[config.mk]
export PLATFORM = ihp-sg13g2
export DESIGN_NAME = seq_chunk_adder
export DESIGN_NICKNAME = d
export VERILOG_FILES = /design/src/rtl/adder_pkg.sv /design/src/rtl/chunk_adder.sv /design/src/rtl/seq_chunk_adder.sv
export SDC_FILE = /design/constraint.sdc
export NUM_CORES = 1
export LEC_CHECK = 0
export ABC_CLOCK_PERIOD_IN_PS = 2460
export BUFFER_PORTS_ARGS = -buffer_cell sg13g2_buf_2
export CAP_MARGIN = 10
export CORE_MARGIN = 17
export CORE_UTILIZATION = 45
export DETAILED_ROUTE_END_ITERATION = 16
export PLACE_DENSITY = 0.76
export SLEW_MARGIN = 20
export SYNTH_ARGS = -nofsm -noshare
export SYNTH_HDL_FRONTEND = slang
export SYNTH_SLANG_ARGS = --single-unit
[constraint.sdc]
create_clock -name clk -period 2.46 [get_ports clk]
set_input_delay 0.369 -clock clk [delete_from_list [all_inputs] [get_ports clk]]
set_output_delay 0.369 -clock clk [all_outputs]
set_load 0.02 [all_outputs]
[src/rtl/adder_pkg.sv]
`default_nettype none
// ============================================================================
// Module  : adder_pkg
// Purpose : Shared types and sizing helpers for the sequential chunk adder.
//           state_t    - controller states (IDLE, BUSY, DONE)
//           n_chunks() - number of CHUNK-bit slices in a WIDTH-bit operand
//           idx_width()- bits needed for the chunk index (at least 1)
// Revision: 1.0 - initial release
// ============================================================================
package adder_pkg;

    typedef enum logic [1:0] {
        IDLE = 2'd0,
        BUSY = 2'd1,
        DONE = 2'd2
    } state_t;

    function automatic int n_chunks(input int width, input int chunk);
        return width / chunk;
    endfunction

    // A single-chunk configuration still needs a 1-bit index register.
    function automatic int idx_width(input int nchunk);
        if (nchunk <= 1) begin
            return 1;
        end
        return $clog2(nchunk);
    endfunction

endpackage
`default_nettype wire

[src/rtl/chunk_adder.sv]
`default_nettype none
// ============================================================================
// Module  : chunk_adder
// Purpose : Purely combinational N-bit ripple-carry adder.
// Ports   : a, b  [N]  addends
//           c_in  [1]  carry into bit 0
//           sum   [N]  a + b + c_in (low N bits)
//           c_out [1]  carry out of bit N-1
// Revision: 1.0 - initial release
// ============================================================================
module chunk_adder #(
    parameter int N = 8
) (
    input  logic [N-1:0] a,
    input  logic [N-1:0] b,
    input  logic         c_in,
    output logic [N-1:0] sum,
    output logic         c_out
);

    logic [N:0] w_carry;

    assign w_carry[0] = c_in;

    for (genvar i = 0; i < N; i++) begin : g_bit
        assign sum[i]       = a[i] ^ b[i] ^ w_carry[i];
        assign w_carry[i+1] = (a[i] & b[i]) | (w_carry[i] & (a[i] ^ b[i]));
    end

    assign c_out = w_carry[N];

endmodule
`default_nettype wire

[src/rtl/seq_chunk_adder.sv]
`default_nettype none
// ============================================================================
// Module  : seq_chunk_adder
// Purpose : Multi-cycle adder/subtractor computing
//           a + (b ^ {WIDTH{invert_b}}) + c_in one CHUNK-bit slice per clock,
//           with signed-overflow reporting.
// Ports   : clk, reset          clock, synchronous active-high reset
//           in_valid/in_ready   operand handshake (ready only in IDLE)
//           a, b, invert_b,c_in operands
//           out_valid/out_ready result handshake (valid only in DONE)
//           sum, c_out, overflow result, held stable while out_valid
// Revision: 1.0 - initial release
// ============================================================================
module seq_chunk_adder
    import adder_pkg::*;
#(
    parameter int WIDTH = 32,
    parameter int CHUNK = 8
) (
    input  logic             clk,
    input  logic             reset,
    input  logic             in_valid,
    output logic             in_ready,
    input  logic [WIDTH-1:0] a,
    input  logic [WIDTH-1:0] b,
    input  logic             invert_b,
    input  logic             c_in,
    output logic             out_valid,
    input  logic             out_ready,
    output logic [WIDTH-1:0] sum,
    output logic             c_out,
    output logic             overflow
);

    localparam int c_nchunk = n_chunks(WIDTH, CHUNK);
    localparam int c_idx_w  = idx_width(c_nchunk);
    localparam logic [c_idx_w-1:0] c_last_idx = c_idx_w'(c_nchunk - 1);

    if ((WIDTH % CHUNK) != 0) begin : g_bad_chunk
        $error("seq_chunk_adder: CHUNK must divide WIDTH");
    end

    state_t             r_state;
    logic [WIDTH-1:0]   r_a;
    logic [WIDTH-1:0]   r_b;        // B already conditionally inverted
    logic               r_carry;
    logic [c_idx_w-1:0] r_idx;
    logic [WIDTH-1:0]   r_sum;
    logic               r_c_out;
    logic               r_overflow;

    int                 w_base;
    logic [CHUNK-1:0]   w_a_chunk;
    logic [CHUNK-1:0]   w_b_chunk;
    logic [CHUNK-1:0]   w_chunk_sum;
    logic               w_chunk_carry;

    always_comb begin
        w_base    = int'(r_idx) * CHUNK;
        w_a_chunk = r_a[w_base +: CHUNK];
        w_b_chunk = r_b[w_base +: CHUNK];
    end

    chunk_adder #(
        .N (CHUNK)
    ) u_chunk_adder (
        .a     (w_a_chunk),
        .b     (w_b_chunk),
        .c_in  (r_carry),
        .sum   (w_chunk_sum),
        .c_out (w_chunk_carry)
    );

    always_ff @(posedge clk) begin
        if (reset) begin
            r_state    <= IDLE;
            r_a        <= '0;
            r_b        <= '0;
            r_carry    <= 1'b0;
            r_idx      <= '0;
            r_sum      <= '0;
            r_c_out    <= 1'b0;
            r_overflow <= 1'b0;
        end else begin
            case (r_state)
                IDLE: begin
                    if (in_valid) begin
                        r_a     <= a;
                        r_b     <= b ^ {WIDTH{invert_b}};
                        r_carry <= c_in;
                        r_idx   <= '0;
                        r_state <= BUSY;
                    end
                end
                BUSY: begin
                    r_sum[w_base +: CHUNK] <= w_chunk_sum;
                    r_carry                <= w_chunk_carry;
                    if (r_idx == c_last_idx) begin
                        r_c_out <= w_chunk_carry;
                        // Same-sign operands producing an opposite-sign result.
                        r_overflow <= (r_a[WIDTH-1] == r_b[WIDTH-1]) &&
                                      (w_chunk_sum[CHUNK-1] != r_a[WIDTH-1]);
                        r_idx   <= '0;
                        r_state <= DONE;
                    end else begin
                        r_idx <= r_idx + 1'b1;
                    end
                end
                DONE: begin
                    if (out_ready) begin
                        r_state <= IDLE;
                    end
                end
                default: begin
                    r_state <= IDLE;
                end
            endcase
        end
    end

    // Handshake outputs decode the state register only.
    assign in_ready  = (r_state == IDLE);
    assign out_valid = (r_state == DONE);
    assign sum       = r_sum;
    assign c_out     = r_c_out;
    assign overflow  = r_overflow;

endmodule
`default_nettype wire

# Word level (Yosys, flattened, before mapping)
# Cells that the tools add are included.
[totals]
elab_cells = 80
reg_bits = 103
in_bits = 70
[op_classes]
addsub = 2
mux = 10
eq_ne = 8
bitwise = 41
shift = 4
n_reduce_logical = 7
[ops]
columns = ["operator", "count"]
rows = [
  ["32-bit by 6-bit indexed part select with 8-bit output", 2],
  ["5-bit negator with 33-bit output", 1],
  ["8-bit by 33-bit variable shift with 32-bit output (first input constant)", 1],
  ["8-bit by 33-bit indexed part select with 32-bit output", 1],
  ["32-bit bitwise mux", 1],
  ["32-bit bitwise XOR", 1],
  ["1-bit AND", 16],
  ["1-bit bitwise XOR", 16],
  ["2-bit two-way mux", 5],
  ["1-bit bitwise OR", 8],
  ["2-bit one-hot mux with 3 select lines", 1],
  ["2-bit AND reduction", 3],
  ["2-bit equality test (second input constant)", 2],
  ["2-bit inequality test (second input constant)", 2],
  ["2-bit one-hot mux with 2 select lines", 1],
  ["3-bit AND reduction", 1],
  ["2-bit by 1-bit adder with 2-bit output (second input constant)", 1],
  ["2-bit by 1-bit equality test with 1-bit output (second input constant)", 1],
  ["2-bit logical NOT", 1],
  ["2-bit by 1-bit inequality test with 1-bit output (second input constant)", 1],
  ["1-bit one-hot mux with 2 select lines", 1],
  ["2-bit nonzero test", 1],
  ["1-bit equality test", 1],
  ["1-bit logical AND", 1],
  ["other kinds (2)", 2],
]

# Depth between registers and ports, before layout
[depth]
depth_word = 19
mapped_depth = 11
ltp_nobuf = 8

# Cells and area by module
# From an unflattened synthesis, not the netlist that was laid out.
[hier_totals]
hier_cells = 592
hier_area_um2 = 10053.5
[modules_own_cells]
columns = ["module", "seq_area_each_um2", "area_each_um2", "n_inst", "cells_each"]
rows = [
  ["seq_chunk_adder", 5045.8, 9316.9, 1, 522],
  ["chunk_adder", 0.0, 736.6, 1, 70],
]

# Worst setup path before layout
# Ideal clock, no wire load.
[synth_path]
path_type = "register to register"
startpoint = "register r_idx[0]"
endpoint = "register r_overflow, in the netlist overflow"
required_ns = 2.339
arrival_time_ns = 1.550
path_slack_ns = 0.789
stages_incl_launch_ff = 11
path_cell_list = "dfrbpq_1 -> buf_16 -> buf_16 -> mux4_1 -> nor2_1 -> or3_2 -> and3_2 -> nor3_1 -> nor4_2 -> mux2_1 -> nor2_1"
[synth_between]
elab_chain_cells = 19
[synth_lines]
columns = ["element", "line_no", "text"]
rows = [
  ["start, declared", "seq_chunk_adder.sv:47", "logic [c_idx_w-1:0] r_idx;"],
  ["start signal, assigned", "seq_chunk_adder.sv:106", "r_idx <= r_idx + 1'b1;"],
  ["32-bit by 6-bit indexed part select with 8-bit output, on equally long branches", "seq_chunk_adder.sv:60, seq_chunk_adder.sv:61", ""],
  ["1-bit bitwise XOR", "chunk_adder.sv:27", "assign w_carry[i+1] = (a[i] & b[i]) | (w_carry[i] & (a[i] ^ b[i]));"],
  ["1-bit AND", "chunk_adder.sv:27", ""],
  ["1-bit bitwise OR", "chunk_adder.sv:27", ""],
  ["1-bit AND", "chunk_adder.sv:27", ""],
  ["1-bit bitwise OR", "chunk_adder.sv:27", ""],
  ["1-bit AND", "chunk_adder.sv:27", ""],
  ["1-bit bitwise OR", "chunk_adder.sv:27", ""],
  ["[... 3 more ...]", "n/a", ""],
  ["1-bit bitwise OR", "chunk_adder.sv:27", ""],
  ["1-bit AND", "chunk_adder.sv:27", ""],
  ["1-bit bitwise OR", "chunk_adder.sv:27", ""],
  ["1-bit AND", "chunk_adder.sv:27", ""],
  ["1-bit bitwise OR", "chunk_adder.sv:27", ""],
  ["1-bit bitwise XOR", "chunk_adder.sv:26", "assign sum[i] = a[i] ^ b[i] ^ w_carry[i];"],
  ["1-bit inequality test", "seq_chunk_adder.sv:102", "(w_chunk_sum[CHUNK-1] != r_a[WIDTH-1]);"],
  ["1-bit logical AND", "seq_chunk_adder.sv:101", "r_overflow <= (r_a[WIDTH-1] == r_b[WIDTH-1]) &&"],
  ["end signal, assigned", "seq_chunk_adder.sv:101", ""],
  ["end, declared", "seq_chunk_adder.sv:50", "logic r_overflow;"],
]
# Parallel ways exist; a longest one is shown, timed or not.
# A chain may end at the register's enable or synchronous reset.

# Worst setup path in the final report
# Same ends and word-level chain as after synthesis.

==> flow_summary.yaml <==
run_status:
  status: "complete, but fails checks"
  violations: "fanout limit"
die:
  dieArea_um2: 33600
  start_util_pct: 45.8
  n_tap_cell: 0
  die_width_um: 183
  num_rows: 39
  io_pins: 106
  design.core.area_um2: 21900
  die_h_um: 183
place:
  io_buffers: 105
  routabilityCongestion: 0.531
  dpl.hpwl_mm: 16.0
  pre_cts_slack_ns: 0.376
setup_path:
  reg2reg_depth: 9
  r2r_slack_ns: 0.36
  critPathLaunchType: "flip-flop"
  cp_max_fo: 8
  end_kind: "flip-flop"
  required_ns: 2.64
  rr_endpoint: "overflow$_SDFFE_PP0P_"
  path_class: "flip-flop to flip-flop"
  r2r-start: "r_idx[0]$_SDFFE_PP0P_"
  crit_arrival_ns: 2.29
cts:
  cts_root_buf: "buf_8"
  cts_made_buffers: 17
  cts_resized: 0
  postCtsSetupBuffers: 0
  clockBufferDepth: 2
  path_clk_slew_ns: 0.03
  cts.sinks: 103
  clk_latency_ns: 0.30
  cts_tree: "done"
  postCtsHoldBufs: 0
  cts_htree_levels: 4
routing:
  drt_iter0_markers: 239
  drc: 0
  dr.pass1.iters: 4
  viasPerCell: 5.44
  wl_per_cell_um: 24.2
  totalWireLength_mm: 20.1
  num_vias: 4518
  final_antenna_net_count: 0
final_layout:
  final_layout_size_suffix_gt1_share_pct: 16.1
  seqCellArea_um2: 5050
  final_common_cell: "buf_2"
  fin_nets: 894
  multiInputGateArea_um2: 4500
  fillCellCount: 1209
  final_cell_mix: "buf_2, nand2_1, dfrbpq_1, tiehi, nor2_1"
  diodes: 0
  area_growth_pct: 23.8
timing:
  hold_viol_final: 0
  finalSetupTns_ns: 0
  worstMarginPinSlew_ns: 0.469
  max_freq_mhz: 475
  post-route-min-period_ns: 2.10
  drv_fanout: 1
  min_period_over_period_pct: 85.5
  rsz0062_at_grt: "false"
  finalSetupViolations: 0
  slew_headroom_pct: 81.3
  skew_ns: 0.0115
  timing.final.ws_setup_ns: 0.356
  finalMaxSlewViolations: 0
logic_synthesis:
  ys_seq_elements: 103
  yosys_warnings: 1
  synth_cell_type_count: 35
  netlist_area_um2: 10000
  syn_inst: 599
  synth-seq-area-share_pct: 50.3
  synth_area_per_cell_um2: 16.8
power_and_ir_drop:
  power_switching_uw: 771
  powerDensity_nw_per_um2: 347
  switching_share_pct: 17.9
  ir_worst_vdd_uv: 1900
  clkPwrFrac_pct: 34.1
  combPwrFrac_pct: 9.8
  p_int_uw: 3540
  p_leak_uw: 0.659
  p_seq_share_pct: 56.0
global_route:
  track_usage_pct: 8.26
  overflow: 0
  antenna_found_initial: 0
  grt_pass1_wl_mm: 31.9
  grt_pass1_vias: 4751
  grt_max_degree: 17
run:
  drv_cap: 0
min_path:
  whs_path_depth: 3
  min-delay-start: "a[5]"
  min_to: "r_a[5]$_SDFFE_PP0P_"
  hold_class: "primary input to flip-flop"
final cells by class:
type | count | area share (%)
Tie cell | 103 | 6.02
Sequential cell | 103 | 40.6
Timing Repair Buffer | 152 | 10.5
Clock buffer | 17 | 6.03
Clock inverter | 9 | 0.394
Multi-Input combinational cell | 441 | 36.2
Inverter | 6 | 0.263
critical path, cell delays in order, from the launching register on:
cell and delay, ns:
dfrbpq_1 0.37, buf_2 0.25, mux4_1 0.31, xor2_1 0.25, inv_1 0.08, o21ai_1 0.05
nand4_1 0.16, nor4_2 0.24, mux2_1 0.22, nor2_1 0.05
per-layer routing:
layer	share of wire, %	routed length [um]	track usage [%]	up-vias
Metal3	42	8380	12.3	111
Metal1	-	-	-	2453
Metal2	55	11000	21.7	1954
Metal4	3.4	691	0.187	0
Metal5	0	0	0	-
synth_stat cells, drive strengths merged:
| cell type | count | share of area, % |
|---|---|---|
| a21o | 1 | 0.13 |
| a21oi | 59 | 5.4 |
| a221oi | 4 | 0.58 |
| a22oi | 1 | 0.11 |
| and2 | 5 | 0.45 |
| and3 | 3 | 0.38 |
| buf | 48 | 4.6 |
| dfrbpq | 103 | 50 |
| inv | 6 | 0.33 |
| mux2 | 5 | 0.90 |
| mux4 | 16 | 6.1 |
| nand2 | 106 | 7.7 |
| nand2b | 7 | 0.63 |
| nand3 | 9 | 0.81 |
| nand4 | 1 | 0.11 |
| nor2 | 99 | 7.2 |
| nor2b | 6 | 0.54 |
| nor3 | 48 | 4.5 |
| nor4 | 5 | 0.76 |
| o21ai | 11 | 0.99 |
| or2 | 6 | 0.54 |
| or3 | 3 | 0.40 |
| tiehi | 1 | 0.072 |
| xnor2 | 9 | 1.3 |
| xor2 | 37 | 5.3 |
how the worst max path moves through the flow:
stage	from	to	slack, ns	cells after the start
after floorplan	r_idx[0]$_SDFFE_PP0P_	overflow$_SDFFE_PP0P_	0.79	10
after global placement	r_idx[0]$_SDFFE_PP0P_	overflow$_SDFFE_PP0P_	0.45	8
after detailed placement	r_idx[0]$_SDFFE_PP0P_	overflow$_SDFFE_PP0P_	0.38	8
after CTS	r_idx[0]$_SDFFE_PP0P_	overflow$_SDFFE_PP0P_	0.37	8
after global routing	r_idx[0]$_SDFFE_PP0P_	overflow$_SDFFE_PP0P_	0.26	9
final	r_idx[0]$_SDFFE_PP0P_	overflow$_SDFFE_PP0P_	0.36	9
power groups by stage:
stage               Combinational, uW  Clock [uW]  Sequential (uW)
finish                            424        1470             2420
global route                      475        1570             2420
CTS                               423        1500             2420
detailed placement                420           0             2440
global placement                  413           0             2440
floorplan                         302           0             2430
kinds of logic (layout without fill, tap and decap cells):
group,count (synthesis),in the layout,synth area share (%)
buffers and inverters,54,184,4.90
DFF,103,103,50.3
muxes,21,21,6.98
and+or+nand+nor,298,298,24.0
other,1,103,0.0723
AOI/OAI and AO/OA,76,76,7.19
xor gates and xnor gates,46,46,6.65
registers in the layout, indices dropped and copies added, names as in the netlist:
name	flops
r_a	32
r_b	32
sum	32
r_idx	2
r_state	2
c_out	1
overflow	1
r_carry	1
through the flow:
step	std cells	hold WS, ns	area, um2	util, %	total power (uW)
2_1_floorplan	701	0.277	10800	-	2730
3_3_place_gp	805	0.287	11600	53.0	2850
3_5_place_dp	805	0.289	11600	53.0	2860
4_1_cts	831	0.232	12400	56.7	4340
5_1_grt	831	0.207	12400	56.7	4470
6_report	831	0.241	12400	56.7	4320
No activity file was read; power rests on OpenSTA's default activity.
